This design was run with a modified .lib file in place of the original IHP SG13G2 PDK's. Gate delays, capacitances and power were changed (see the excerpt below), so these are not the results of the original IHP SG13G2. The PDK's .lef, .gds and wire RC files are unchanged.

### config.mk
export PLATFORM = ihp-sg13g2
export DESIGN_NAME = cordic_scheduler
export DESIGN_NICKNAME = d
export VERILOG_FILES = /design/src/rtl/cordic_scheduler.sv
export SDC_FILE = /design/constraint.sdc
export NUM_CORES = 1
export LEC_CHECK = 0
export BUFFER_PORTS_ARGS = -buffer_cell sg13g2_buf_2
export CAP_MARGIN = 20
export CORE_UTILIZATION = 23
export CTS_CLUSTER_DIAMETER = 30
export DETAILED_ROUTE_END_ITERATION = 10
export GPL_ROUTABILITY_DRIVEN = 0
export LIB_FILES = /design/modified/sg13g2_stdcell_typ_1p20V_25C.lib
export PLACE_DENSITY = 0.46
export SLEW_MARGIN = 20
export SYNTH_ARGS = -nofsm -noshare
export SYNTH_HDL_FRONTEND = slang
export SYNTH_SLANG_ARGS = --single-unit
### constraint.sdc
create_clock -name clk -period 10.1 [get_ports clk]
set_clock_uncertainty 0.05 [all_clocks]
set_input_delay 1.01 -clock clk [delete_from_list [all_inputs] [get_ports clk]]
set_output_delay 1.01 -clock clk [all_outputs]
set_load 0.05 [all_outputs]
### src/rtl/cordic_scheduler.sv
// cordic_scheduler
// Shares one iterative vectoring CORDIC between N_CH lock-in channels.
// One (I, Q) request is accepted at a time, in round-robin order.
// The request is handed to the CORDIC, and the scheduler waits for the result.
// Magnitude and phase are returned tagged with the requesting channel.
// If the CORDIC never answers, the conversion is abandoned after TIMEOUT cycles.
module cordic_scheduler #(
  parameter int N_CH    = 4,
  parameter int WIDTH   = 42,
  parameter int TIMEOUT = 63,
  localparam int CH_W   = (N_CH > 1) ? $clog2(N_CH) : 1
) (
  input  logic                    clk,
  input  logic                    reset,
  input  logic [N_CH-1:0]         req_valid,
  output logic [N_CH-1:0]         req_ready,
  input  logic [N_CH*WIDTH-1:0]   req_I,
  input  logic [N_CH*WIDTH-1:0]   req_Q,
  output logic                    cordic_valid_in,
  output logic [WIDTH-1:0]        cordic_I,
  output logic [WIDTH-1:0]        cordic_Q,
  input  logic                    cordic_valid_out,
  input  logic [WIDTH-1:0]        cordic_phase,
  input  logic [WIDTH-1:0]        cordic_mag,
  output logic                    res_valid,
  output logic [CH_W-1:0]         res_ch,
  output logic [WIDTH-1:0]        res_phase,
  output logic [WIDTH-1:0]        res_mag,
  output logic                    timeout_err,
  output logic                    busy
);

  localparam int CNT_W = $clog2(TIMEOUT + 1);
  // The abandon decision is taken on the edge that would carry the counter to TIMEOUT
  localparam logic [CNT_W-1:0] CNT_LAST = CNT_W'(TIMEOUT - 1);

  localparam logic [0:0] ST_IDLE = 1'b0;
  localparam logic [0:0] ST_WAIT = 1'b1;

  logic [0:0]       state_q,       state_d;
  logic [CNT_W-1:0] cnt_q,         cnt_d;
  logic [CH_W-1:0]  curCh_q,       curCh_d;
  logic [CH_W-1:0]  lastGrant_q,   lastGrant_d;
  logic             validIn_q,     validIn_d;
  logic [WIDTH-1:0] cordicI_q,     cordicI_d;
  logic [WIDTH-1:0] cordicQ_q,     cordicQ_d;
  logic             resValid_q,    resValid_d;
  logic [CH_W-1:0]  resCh_q,       resCh_d;
  logic [WIDTH-1:0] resPhase_q,    resPhase_d;
  logic [WIDTH-1:0] resMag_q,      resMag_d;
  logic             timeoutErr_q,  timeoutErr_d;

  logic [CH_W-1:0]  grant;
  logic [CH_W-1:0]  candidate;
  logic             anyReq;

  assign anyReq = |req_valid;

  // Round-robin search from lastGrant+1; scanning backwards lets the nearest requester win
  always_comb begin
    grant     = '0;
    candidate = '0;
    for (int k = N_CH; k >= 1; k--) begin
      candidate = CH_W'((int'(lastGrant_q) + k) % N_CH);
      if (req_valid[candidate]) begin
        grant = candidate;
      end
    end
  end

  assign req_ready = (state_q == ST_IDLE && anyReq) ? (N_CH'(1) << grant) : '0;

  // Next-state logic for the IDLE/WAIT controller and all registered outputs
  always_comb begin
    state_d      = state_q;
    cnt_d        = cnt_q;
    curCh_d      = curCh_q;
    lastGrant_d  = lastGrant_q;
    validIn_d    = 1'b0;
    cordicI_d    = cordicI_q;
    cordicQ_d    = cordicQ_q;
    resValid_d   = 1'b0;
    resCh_d      = resCh_q;
    resPhase_d   = resPhase_q;
    resMag_d     = resMag_q;
    timeoutErr_d = 1'b0;
    case (state_q)
      ST_IDLE: begin
        if (anyReq) begin
          cordicI_d   = req_I[int'(grant)*WIDTH +: WIDTH];
          cordicQ_d   = req_Q[int'(grant)*WIDTH +: WIDTH];
          validIn_d   = 1'b1;
          curCh_d     = grant;
          lastGrant_d = grant;
          cnt_d       = '0;
          state_d     = ST_WAIT;
        end
      end
      ST_WAIT: begin
        cnt_d = cnt_q + 1'b1;
        if (cordic_valid_out) begin
          resPhase_d = cordic_phase;
          resMag_d   = cordic_mag;
          resCh_d    = curCh_q;
          resValid_d = 1'b1;
          state_d    = ST_IDLE;
        end else if (cnt_q == CNT_LAST) begin
          timeoutErr_d = 1'b1;
          state_d      = ST_IDLE;
        end
      end
      default: state_d = ST_IDLE;
    endcase
  end

  // State and output registers; reset gives channel 0 first priority
  always_ff @(posedge clk or posedge reset) begin
    if (reset) begin
      state_q      <= ST_IDLE;
      cnt_q        <= '0;
      curCh_q      <= '0;
      lastGrant_q  <= CH_W'(N_CH - 1);
      validIn_q    <= 1'b0;
      cordicI_q    <= '0;
      cordicQ_q    <= '0;
      resValid_q   <= 1'b0;
      resCh_q      <= '0;
      resPhase_q   <= '0;
      resMag_q     <= '0;
      timeoutErr_q <= 1'b0;
    end else begin
      state_q      <= state_d;
      cnt_q        <= cnt_d;
      curCh_q      <= curCh_d;
      lastGrant_q  <= lastGrant_d;
      validIn_q    <= validIn_d;
      cordicI_q    <= cordicI_d;
      cordicQ_q    <= cordicQ_d;
      resValid_q   <= resValid_d;
      resCh_q      <= resCh_d;
      resPhase_q   <= resPhase_d;
      resMag_q     <= resMag_d;
      timeoutErr_q <= timeoutErr_d;
    end
  end

  assign cordic_valid_in = validIn_q;
  assign cordic_I        = cordicI_q;
  assign cordic_Q        = cordicQ_q;
  assign res_valid       = resValid_q;
  assign res_ch          = resCh_q;
  assign res_phase       = resPhase_q;
  assign res_mag         = resMag_q;
  assign timeout_err     = timeoutErr_q;
  assign busy            = (state_q == ST_WAIT);

endmodule

### ihp-sg13g2_excerpts/config.mk
# Excerpt of ihp-sg13g2/config.mk
# A value set with ?= is a default, which the design's own settings replace.
export DONT_USE_CELLS += \
sg13g2_lgcp_1 \
sg13g2_sighold \
sg13g2_slgcp_1 \
sg13g2_dfrbp_2
export IO_PLACER_V ?= Metal2
export IO_PLACER_H ?= Metal3
export CORE_MARGIN ?= 17.5
export PLACE_DENSITY ?= 0.65
export MIN_ROUTING_LAYER    ?= Metal2
export MAX_ROUTING_LAYER    ?= Metal5
### ihp-sg13g2_excerpts/tech.lef
# Excerpt of ihp-sg13g2/lef/sg13g2_tech.lef
LAYER Metal2
  TYPE ROUTING ;
  DIRECTION VERTICAL ;
  PITCH 0.48 ;
  WIDTH 0.20 ;
END Metal2
LAYER Metal3
  TYPE ROUTING ;
  DIRECTION HORIZONTAL ;
  PITCH 0.42 ;
  WIDTH 0.20 ;
END Metal3
LAYER Metal4
  TYPE ROUTING ;
  DIRECTION VERTICAL ;
  PITCH 0.48 ;
  WIDTH 0.20 ;
END Metal4
LAYER Metal5
  TYPE ROUTING ;
  DIRECTION HORIZONTAL ;
  PITCH 0.42 ;
  WIDTH 0.20 ;
END Metal5
# Excerpt of ihp-sg13g2/lef/sg13g2_stdcell.lef
SITE CoreSite
  CLASS CORE ;
  SIZE 0.48 BY 3.78 ;
END CoreSite
### ihp-sg13g2_excerpts/setRC.tcl
# Excerpt of ihp-sg13g2/setRC.tcl
# kohm/um and pF/um, for estimates until the routed wires are extracted.
set_layer_rc -layer Metal2 -resistance 2.53519E-03 -capacitance 1.69121E-04
set_layer_rc -layer Metal3 -resistance 1.54329E-03 -capacitance 1.82832E-04
set_layer_rc -layer Metal4 -resistance 6.31424E-04 -capacitance 1.66454E-04
set_layer_rc -layer Metal5 -resistance 6.84051E-04 -capacitance 8.57431E-05
set_wire_rc -signal -resistance 2.07259E-03 -capacitance 1.73072E-04
set_wire_rc -clock -resistance 2.48603E-03 -capacitance 1.44812E-04
### ihp-sg13g2_excerpts/modified/cells.lib
/* Modified .lib (not the original IHP SG13G2 values) */
/* An excerpt, not the whole library; the values are the modified ones that the flow read. Cells:
   for some kinds of gate, the type with the most total area after synthesis (run 1). It also covers
   part of the worst setup path after synthesis (run 1). Some of that path's arcs have their delay
   table, with only the index points near the path's slews and loads. Where several tables fit an
   arc's edges, the slowest sets its delay; tables that set no delay on this path are left out. The
   other tables are samples, cut to their first index points. Other cells, attributes and tables are
   omitted. */
/* /design/modified/sg13g2_stdcell_typ_1p20V_25C.lib (modified) */
library (sg13g2_stdcell_typ_1p20V_25C) {
  delay_model : table_lookup;
  capacitive_load_unit (1,pf);
  leakage_power_unit : "1pW";
  time_unit : "1ns";
  voltage_unit : "1V";
  input_threshold_pct_fall : 50;
  input_threshold_pct_rise : 50;
  nom_voltage : 1.2;
  output_threshold_pct_fall : 50;
  output_threshold_pct_rise : 50;
  slew_lower_threshold_pct_fall : 20;
  slew_lower_threshold_pct_rise : 20;
  slew_upper_threshold_pct_fall : 80;
  slew_upper_threshold_pct_rise : 80;
  power_lut_template (POWER_7x7ds1) {
    variable_1 : input_transition_time;
    variable_2 : total_output_net_capacitance;
  }
  lu_table_template (TIMING_DELAY_7x7ds1) {
    variable_1 : input_net_transition;
    variable_2 : total_output_net_capacitance;
  }
  power_lut_template (passive_POWER_7x1ds1) {
    variable_1 : input_transition_time;
  }
  cell (sg13g2_a21oi_1) {
    area : 9.072;
    cell_leakage_power : 132.793;
    pin (Y) {
      direction : "output";
      function : "!((A1*A2)+B1)";
      timing () {
        related_pin : "B1";
        timing_sense : negative_unate;
        timing_type : combinational;
        when : "(A1 * !A2)";
        cell_fall (TIMING_DELAY_7x7ds1) {
          index_1 ("0.0966, 0.174");
          index_2 ("0.001, 0.0234, 0.039");
          values ( \
            "0.0475724, 0.130165, 0.170945", \
            "0.0600938, 0.167421, 0.21523" \
          );
        }
      }
      internal_power () {
        related_pin : "B1";
        rise_power (POWER_7x7ds1) {
          index_1 ("0.0186, 0.0966, 0.174");
          index_2 ("0.001, 0.0234");
          values ( \
            "0.00233707, 0.00280336", \
            "0.00227512, 0.00254401", \
            "0.0024356, 0.00246423" \
          );
        }
      }
    }
    pin (A1) {
      direction : "input";
      capacitance : 0.002381;
    }
    pin (A2) {
      direction : "input";
      capacitance : 0.0024091;
    }
    pin (B1) {
      direction : "input";
      capacitance : 0.00227385;
    }
  }
  cell (sg13g2_and2_1) {
    area : 9.072;
    cell_leakage_power : 286.229;
    pin (X) {
      direction : "output";
      function : "(A*B)";
      timing () {
        related_pin : "A";
        timing_sense : positive_unate;
        timing_type : combinational;
        cell_rise (TIMING_DELAY_7x7ds1) {
          index_1 ("0.0186, 0.0966, 0.174");
          index_2 ("0.001, 0.0234");
          values ( \
            "0.0649715, 0.13238", \
            "0.0965175, 0.16488", \
            "0.117219, 0.186391" \
          );
        }
      }
    }
    pin (A) {
      direction : "input";
      capacitance : 0.00244086;
    }
    pin (B) {
      direction : "input";
      capacitance : 0.00243468;
    }
  }
  cell (sg13g2_buf_1) {
    area : 7.2576;
    cell_leakage_power : 141.206;
    pin (X) {
      direction : "output";
      function : "A";
      timing () {
        related_pin : "A";
        timing_sense : positive_unate;
        timing_type : combinational;
        cell_rise (TIMING_DELAY_7x7ds1) {
          index_1 ("0.0186, 0.0966");
          index_2 ("0.001, 0.0234");
          values ( \
            "0.0586471, 0.136072", \
            "0.0979097, 0.176089" \
          );
        }
      }
    }
    pin (A) {
      direction : "input";
      capacitance : 0.00178808;
    }
  }
  cell (sg13g2_buf_2) {
    area : 9.072;
    pin (X) {
      direction : "output";
      function : "A";
      timing () {
        related_pin : "A";
        timing_sense : positive_unate;
        timing_type : combinational;
        cell_fall (TIMING_DELAY_7x7ds1) {
          index_1 ("0.0186, 0.0966");
          index_2 ("0.001, 0.0468");
          values ( \
            "0.0720363, 0.14463", \
            "0.114848, 0.188976" \
          );
        }
      }
    }
    pin (A) {
      direction : "input";
      capacitance : 0.00206922;
    }
  }
  cell (sg13g2_dfrbpq_1) {
    area : 48.9888;
    cell_leakage_power : 975.086;
    pin (Q) {
      direction : "output";
      function : "IQ";
      timing () {
        related_pin : "CLK";
        timing_sense : non_unate;
        timing_type : rising_edge;
        cell_rise (TIMING_DELAY_7x7ds1) {
          index_1 ("0.0186, 0.0966");
          index_2 ("0.001, 0.0234, 0.039");
          values ( \
            "0.234468, 0.332334, 0.397308", \
            "0.290824, 0.389553, 0.454701" \
          );
        }
      }
    }
    pin (CLK) {
      direction : "input";
      capacitance : 0.00210496;
      internal_power () {
        rise_power (passive_POWER_7x1ds1) {
          index_1 ("0.0186, 0.0966");
          values ( \
            "0.0178958, 0.01727" \
          );
        }
      }
    }
    pin (D) {
      direction : "input";
      capacitance : 0.00107891;
    }
    pin (RESET_B) {
      direction : "input";
      capacitance : 0.00386586;
    }
    ff (IQ,IQN) {
      clear : "RESET_B'";
      clocked_on : "CLK";
      next_state : "D";
    }
  }
  cell (sg13g2_inv_1) {
    area : 5.4432;
    cell_leakage_power : 148.058;
    pin (Y) {
      direction : "output";
      function : "!(A)";
      timing () {
        related_pin : "A";
        timing_sense : negative_unate;
        timing_type : combinational;
        cell_rise (TIMING_DELAY_7x7ds1) {
          index_1 ("0.0186, 0.0966");
          index_2 ("0.001, 0.0234, 0.039");
          values ( \
            "0.0306414, 0.126496, 0.190924", \
            "0.0593518, 0.189795, 0.25679" \
          );
        }
      }
    }
    pin (A) {
      direction : "input";
      capacitance : 0.00217926;
    }
  }
  cell (sg13g2_mux2_1) {
    area : 18.144;
    cell_leakage_power : 571.506;
    pin (X) {
      direction : "output";
      function : "(!S*A0)+(S*A1)";
      timing () {
        related_pin : "A0";
        timing_sense : positive_unate;
        timing_type : combinational;
        cell_rise (TIMING_DELAY_7x7ds1) {
          index_1 ("0.0186, 0.0966");
          index_2 ("0.001, 0.0234");
          values ( \
            "0.143083, 0.270982", \
            "0.207401, 0.335903" \
          );
        }
      }
      internal_power () {
        related_pin : "S";
        rise_power (POWER_7x7ds1) {
          index_1 ("0.0186, 0.0966, 0.174");
          index_2 ("0.001, 0.0234");
          values ( \
            "0.0123444, 0.012862", \
            "0.0122202, 0.0127116", \
            "0.0121778, 0.0125728" \
          );
        }
      }
    }
    pin (A0) {
      direction : "input";
      capacitance : 0.00294738;
    }
    pin (A1) {
      direction : "input";
      capacitance : 0.00305769;
    }
    pin (S) {
      direction : "input";
      capacitance : 0.00535333;
    }
  }
  cell (sg13g2_nand2b_1) {
    area : 9.072;
    cell_leakage_power : 213.506;
    pin (Y) {
      direction : "output";
      function : "!(!A_N*B)";
      timing () {
        related_pin : "A_N";
        timing_sense : positive_unate;
        timing_type : combinational;
        cell_rise (TIMING_DELAY_7x7ds1) {
          index_1 ("0.0186, 0.0966, 0.174");
          index_2 ("0.001, 0.0234, 0.039");
          values ( \
            "0.0849065, 0.191628, 0.262567", \
            "0.139269, 0.246921, 0.318165", \
            "0.173554, 0.28219, 0.353322" \
          );
        }
      }
    }
    pin (A_N) {
      direction : "input";
      capacitance : 0.00242155;
    }
    pin (B) {
      direction : "input";
      capacitance : 0.0032674;
    }
  }
  cell (sg13g2_nor2_1) {
    area : 7.2576;
    cell_leakage_power : 105.313;
    pin (Y) {
      direction : "output";
      function : "!(A+B)";
    }
    pin (A) {
      direction : "input";
      capacitance : 0.00304068;
    }
    pin (B) {
      direction : "input";
      capacitance : 0.00291906;
    }
  }
  cell (sg13g2_nor3_1) {
    area : 9.072;
    pin (Y) {
      direction : "output";
      function : "!(A+B+C)";
      timing () {
        related_pin : "C";
        timing_sense : negative_unate;
        timing_type : combinational;
        cell_rise (TIMING_DELAY_7x7ds1) {
          index_1 ("0.0186, 0.0966, 0.174");
          index_2 ("0.0234, 0.039, 0.0648, 0.108");
          values ( \
            "0.460625, 0.706531, 1.11254, 1.79172", \
            "0.513576, 0.760446, 1.16757, 1.84936", \
            "0.568165, 0.814471, 1.222, 1.90224" \
          );
        }
      }
    }
    pin (A) {
      direction : "input";
      capacitance : 0.00301098;
    }
    pin (B) {
      direction : "input";
      capacitance : 0.00302226;
    }
    pin (C) {
      direction : "input";
      capacitance : 0.00289876;
    }
  }
  cell (sg13g2_o21ai_1) {
    area : 9.072;
    cell_leakage_power : 140.57;
    pin (Y) {
      direction : "output";
      function : "!((A1+A2)*B1)";
      timing () {
        related_pin : "A1";
        timing_sense : negative_unate;
        timing_type : combinational;
        cell_rise (TIMING_DELAY_7x7ds1) {
          index_1 ("0.0186, 0.0966");
          index_2 ("0.001, 0.0234, 0.039");
          values ( \
            "0.10962, 0.366748, 0.542814", \
            "0.156371, 0.419892, 0.596422" \
          );
        }
      }
    }
    pin (A1) {
      direction : "input";
      capacitance : 0.00384357;
    }
    pin (A2) {
      direction : "input";
      capacitance : 0.00380828;
    }
    pin (B1) {
      direction : "input";
      capacitance : 0.00365898;
    }
  }
  cell (sg13g2_or2_1) {
    area : 9.072;
    cell_leakage_power : 137.874;
    pin (X) {
      direction : "output";
      function : "(A+B)";
      timing () {
        related_pin : "A";
        timing_sense : positive_unate;
        timing_type : combinational;
        cell_fall (TIMING_DELAY_7x7ds1) {
          index_1 ("0.0186, 0.0966");
          index_2 ("0.001, 0.0234, 0.039");
          values ( \
            "0.142802, 0.242359, 0.297842", \
            "0.188016, 0.288839, 0.344372" \
          );
        }
      }
    }
    pin (A) {
      direction : "input";
      capacitance : 0.00224656;
    }
    pin (B) {
      direction : "input";
      capacitance : 0.00209038;
    }
  }
}
Results with the modified .lib:
== Use of the excerpt's cells after synthesis (run 1) ==
{| class="wikitable"
|+ Cells by type
! library cell !! number !! area of all instances (um^2)
|-
| dfrbpq_1 || 184 || 9013.9
|-
| mux2_1 || 170 || 3084.5
|-
| a21oi_1 || 177 || 1605.7
|-
| and2_1 || 88 || 798.3
|-
| nor2_1 || 92 || 667.7
|-
| o21ai_1 || 57 || 517.1
|-
| nand2b_1 || 48 || 435.5
|-
| buf_1 || 52 || 377.4
|-
| buf_2 || 32 || 290.3
|-
| inv_1 || 12 || 65.3
|-
| nor3_1 || 5 || 45.4
|-
| or2_1 || 4 || 36.3
|-
| types not in the excerpt (19) || 307 || 3822.9
|-
| total || 1228 || 20760.3
|}

== Cell delays on the worst setup path before layout (run 1) ==
No wires, ideal clock.

* Path type: in2out
* Arrival at the input port: 1.0100 ns

{| class="wikitable"
|+ Arc by arc
! library cell !! arc !! edge in and out !! input slew (ns) !! load (pF) !! arc delay (ns) !! arrival at the output (ns)
|-
| buf_2 || A to X || fall to fall || 0.0000 || 0.0280 || 0.1044 || 1.1144
|-
| or2_1 || A to X || fall to fall || 0.0642 || 0.0024 || 0.1755 || 1.2899
|-
| a21oi_1 || A1 to Y || fall to rise || 0.0411 || 0.0018 || 0.0639 || 1.3538
|-
| buf_1 || A to X || rise to rise || 0.0501 || 0.0165 || 0.1284 || 1.4822
|-
| buf_1 || A to X || rise to rise || 0.0908 || 0.0232 || 0.1726 || 1.6548
|-
| a21oi_1 || B1 to Y || rise to fall || 0.1220 || 0.0028 || 0.0591 || 1.7139
|-
| nor3_1 || C to Y || fall to rise || 0.0535 || 0.0500 || 0.9040 || 2.6179
|}

* Arrival: 2.6179 ns
* Data required time: 9.0400 ns
* Setup slack: 6.4221 ns

Results with the modified .lib:
==> results.yml, run 1 <==
floorplan:
  ios: 605
  fp.coreArea_um2: 89590
  die_h_um: 335.4
  taps: 0
  num_rows: 79
  die_area_um2: 112500
  start_util: 0.2317
  die_width_um: 335.4
clock_tree:
  hold_buffers: 0
  cts-root-buf: "buf_16"
  clock_sinks: 184
  tritoncts: "done"
  htree_num_levels: 5
  cts_made_buffers: 49
  clk_pin_slew_worst_paths_ns: 0.02
  cts_resized: 0
  clk_latency_ns: 0.35
  cts_buffer_depth: 3
  cts_setup_buffers: 0
detailed_routing:
  dr_wl_metal3_um: 30750
  ant_nets: 0
  routed.top_layer: "Metal5"
  post_drt_wl_per_cell_um: 38.62
  wl_metal2_um: 43070
  via_per_inst: 5.957
  wl_metal4_um: 1330
  drc: 0
  vias: 11593
  wl_um: 75150
  first_iter_violations: 573
  drt_first_pass_iters: 5
logic_synthesis:
  yosysMostFrequentCell: "dfrbpq_1"
  seq_area_frac_synth: 0.4342
  synth_top_area_cell: "dfrbpq_1"
  ys_types: 31
  synthXorXnorAreaFrac: 0
  synth_commonest_cells: "184 x dfrbpq_1, 177 x a21oi_1, 170 x mux2_1"
  synthMuxAreaShare: 0.1486
  syn-instance-count: 1228
  synth_comb_area_leader: "compound AO/OA/AOI/OAI gates"
  ys_seq_elements: 184
  synth_compound_area_frac: 0.1862
  synth.top_cells.by_area: "dfrbpq_1 43%, mux2_1 15%, a21oi_1 7.7%"
  syn_area_um2: 20760
  ys.flop_type: "dfrbpq_1"
  yosysWarnings: 1
  synth_top_area_frac: 0.4342
  syn_avg_cell_area_um2: 16.91
  synth_nets: 1655
  yosys.area_share.simple: 0.1592
sta:
  min_period_ns: 4.274
  finalHoldViolations: 0
  drv_fanout: 1
  setup_violations: 0
  rsz0062_at_grt: "false"
  tns_ns: 0
  max_freq_mhz: 234.0
  fin_crit_sh: 0.4232
  hold_ws_ns: 0.4289
  worstMarginPinSlew_ns: 0.6717
  slew_headroom: 0.7321
  final-max-slew-violation-count: 0
  setup_ws_ns: 5.826
grt:
  antenna_found_initial: 0
  grt_overflow_total: 0
  grt_max_degree: 17
  first_global_vias: 12386
  grt_use_total: 0.08449
  grt_pass1_wl_um: 103700
placement:
  io_buffers: 604
  dp_slack_ns: 5.407
  post-dp-hpwl_um: 63320
flow_run:
  drv_cap: 0
final_layout:
  drive_gt1_frac: 0.3577
  final_nets: 2367
  utilization: 0.3164
  syn_to_final_growth_pct: 36.54
  n_antenna_cell: 0
power:
  power.density_nw_per_um2: 218.4
  vdd_ir_drop_max_mv: 1.976
  leakagePower_nw: 7045
  total_power_w: 0.006191
status:
  status: "finished, violations left"
  violations: "fanout limit"
critical_path:
  required_ns: 10.22
  startpoint_type: "primary input"
  path_class: "in -> reg"
  end_kind: "register"
  cp_max_fo: 8
  worstPathArrival_ns: 4.39
hold_path:
  hold_path_class: "reg -> reg"
## kinds of logic after synthesis
| kind of cell | count (synthesis) |
|---|---|
| DFF | 184 |
| buffers and inverters | 129 |
| AOI/OAI and AO/OA | 365 |
| and+or+nand+nor | 380 |
| muxes | 170 |
## layout by cell type (no fill, tap or decap)
cell type,instances
and4_1,1
nor4_1,1
nor2_2,39
nand3_1,2
nor2b_2,1
and2_1,88
nor4_2,1
buf_1,172
inv_2,1
buf_16,49
a21o_1,85
a21oi_1,177
nand4_1,3
nor2_1,92
nor3_1,5
and3_1,1
nand3b_1,1
a22oi_1,1
nand2b_1,48
inv_4,1
nand2_1,46
o21ai_1,57
or2_1,4
nor2b_1,47
inv_1,20
dfrbpq_1,184
mux2_1,170
buf_2,604
a221oi_1,45
## layer usage
metal | track usage | vias up
Metal1 | - | 5866
Metal2 | 0.2192 | 5548
Metal3 | 0.1271 | 177
Metal4 | 0.0004515 | 2
Metal5 | 0 | -
## path summary, 6_finish.rpt
kind | from | end | slack [ns] | depth (start not counted)
max reg2reg | lastGrant_q[1] | cordic_I[7] | 6.44 | 11
max | req_valid[0] | cordic_I[7] | 5.83 | 13
max in group asynchronous | reset | cordic_I[22] | 7.42 | 7
min in group asynchronous | reset | res_mag[16] | 1.16 | 2
min | curCh_q[0] | curCh_q[0] | 0.43 | 2
min reg2reg | curCh_q[0] | curCh_q[0] | 0.43 | 2
## per-stage QoR
| step | area (µm²) | instances |
|---|---|---|
| CTS | 28350 | 1946 |
| global route | 28350 | 1946 |
| floorplan | 20760 | 1228 |
| global placement | 26080 | 1889 |
| detailed placement | 26080 | 1889 |
| finish | 28350 | 1946 |
## critical path, stage by stage
cell,delay [ns]
buf_2,0.08
buf_1,0.17
nand2b_1,0.16
a21oi_1,0.12
o21ai_1,0.37
buf_1,0.44
buf_1,0.38
buf_1,0.31
buf_1,0.24
buf_1,0.22
buf_1,0.33
mux2_1,0.44
a21o_1,0.13
## registers in the layout, summed over array words and instances, names as in the netlist
signal           count
res_ch               2
cordic_Q            42
res_mag             42
timeout_err          1
cordic_valid_in      1
res_valid            1
cnt_q                6
lastGrant_q          2
busy                 1
curCh_q              2
cordic_I            42
res_phase           42
## cell type report
cell class | count | area, µm²
multi-input cells | 915 | 10260
clock inverters | 8 | 43.55
repair buffers | 776 | 6728
clock buffers | 49 | 2223
fillers | 6081 | 61240
flip-flops and latches | 184 | 9014
inverters | 14 | 83.46
## power by group
group	internal [W]	switching, W	total [W]
clock network	0.00121	0.000252	0.00147
registers	0.00236	0.000123	0.00248
logic	0.00103	0.00121	0.00224
total	0.00460	0.00158	0.00619
No activity file was read; power rests on OpenSTA's default activity.
==> inputs of run 2 (changes only) <==
Clock period 10.1 ns to 4.3 ns, I/O delays scaled along.
Results with the modified .lib:
==> results.yml, run 2 (synthesized netlist as in run 1, its figures left out) <==
status:
  status: "finished, violations left"
  violations: "fanout limit"
grt:
  first_global_vias: 12739
  grt_pass1_wl_um: 105700
  antenna_found_initial: 0
  grt_use_total: 0.08598
  grt_max_degree: 17
  metal3_usage: 0.1356
  busiest_layer: "Metal2"
  use_metal2: 0.2136
  grtUsagemetal4: 0.001994
  grt_overflow_total: 0
detailed_routing:
  drt_first_pass_iters: 4
  post_drt_wl_per_cell_um: 39.05
  vias: 11519
  drc: 0
  wl_metal4_um: 1665
  wl_um: 76340
  ant_nets: 0
  via_per_inst: 5.892
  wl_metal2_um: 42140
  first_iter_violations: 658
  dr_wl_metal3_um: 32530
final_layout:
  syn_to_final_growth_pct: 36.91
  final_cell_mix: "609 x buf_2, 184 x dfrbpq_1, 177 x a21oi_1"
  n_antenna_cell: 0
  final_common_cell: "buf_2"
  instances_no_fill: 1955
  drive_gt1_frac: 0.3591
  final_nets: 2376
  nFillCells: 6041
critical_path:
  startpoint: "lastGrant_q[1]"
  end_kind: "register"
  worstPathArrival_ns: 3.18
  path_class: "reg -> reg"
  startpoint_type: "register"
  required_ns: 4.42
  r2r_start: "lastGrant_q[1]"
  cp_max_fo: 8
hold_path:
  min_from: "cordic_phase[14]"
  hold_path_class: "in -> reg"
power:
  seqPwrFrac: 0.402
  p_comb_frac: 0.361
  power.switching_w: 0.003700
  switching_share: 0.2548
  intPower_w: 0.01082
  vdd_ir_drop_max_mv: 5.751
  power.density_nw_per_um2: 510.9
  p_clk_frac: 0.236
  leakagePower_nw: 7042
sta:
  hold_ws_ns: 0.3327
  finalHoldViolations: 0
  rsz0062_at_grt: "false"
  drv_fanout: 1
  tns_ns: 0
  worstMarginPinSlew_ns: 0.8426
  max_freq_mhz: 326.7
  min_period_ns: 3.061
  fin_crit_sh: 0.7119
  setup_violations: 0
  slew_headroom: 0.6639
  final-max-slew-violation-count: 0
clock_tree:
  clk_latency_ns: 0.34
  cts-root-buf: "buf_16"
  hold_buffers: 0
  clk_pin_slew_worst_paths_ns: 0.03
  htree_num_levels: 5
  cts_setup_buffers: 0
  cts_buffer_depth: 3
  clock_sinks: 184
  cts_resized: 0
  tritoncts: "done"
  cts_made_buffers: 49
floorplan:
  die_width_um: 335.4
  fp.coreArea_um2: 89590
  die_area_um2: 112500
  start_util: 0.2317
  num_rows: 79
  taps: 0
  ios: 605
  die_h_um: 335.4
placement:
  post-dp-hpwl_um: 64640
  dp.cells: 1898
  io_buffers: 604
flow_run:
  drv_cap: 0
run 2: cell count changes in the layout (fill, tap and decap cells not counted), sizes merged:
| cell | previous run | this run |
|---|---|---|
| buf | 825 | 834 |
run 2: final cells by class:
class	instances	area, µm²	area share
multi-input cells	915	10260	0.3608
flip-flops and latches	184	9014	0.3171
repair buffers	785	6802	0.2393
clock buffers	49	2223	0.07820
inverters	14	85.28	0.003000
clock inverters	8	43.55	0.001532
run 2: power groups by stage:
stage	clock, W	combinational [W]	sequential (W)
CTS	0.00348	0.00531	0.00585
global route	0.00356	0.00560	0.00592
detailed placement	0	0.00529	0.00588
floorplan	0	0.00253	0.00710
global placement	0	0.00528	0.00587
finish	0.00343	0.00525	0.00584
run 2: layer usage:
metal   up-vias  part of all wire
Metal5        -                 0
Metal1     5878                 -
Metal4        0             0.022
Metal2     5507              0.55
Metal3      134              0.43
run 2: per-stage QoR:
stage / cell area [µm²] / total power [W] / setup slack (ns) / util
floorplan: 20760 / 0.009637 / 1.554 / -
global placement: 26160 / 0.01115 / 0.9749 / 0.2920
detailed placement: 26160 / 0.01117 / 0.9192 / 0.2920
CTS: 28420 / 0.01464 / 1.067 / 0.3173
global route: 28420 / 0.01508 / 0.8096 / 0.3173
finish: 28420 / 0.01452 / 1.239 / 0.3173
run 2: worst paths after layout:
kind	depth (start not counted)	end	slack [ns]
min reg2reg	2	res_ch[1]	0.44
max	8	cordic_Q[14]	1.24
min	2	res_phase[14]	0.33
max in group asynchronous	6	cordic_I[24]	2.58
min in group asynchronous	2	res_mag[17]	0.44
max reg2reg	8	cordic_Q[14]	1.24
run 2: worst max-delay path, cell delays in order, from the launching register on:
cell      delay (ns)
dfrbpq_1        0.29
buf_1           0.20
nand2b_1        0.20
a21oi_1         0.12
o21ai_1         0.71
buf_1           0.37
buf_1           0.35
mux2_1          0.47
a21o_1          0.14
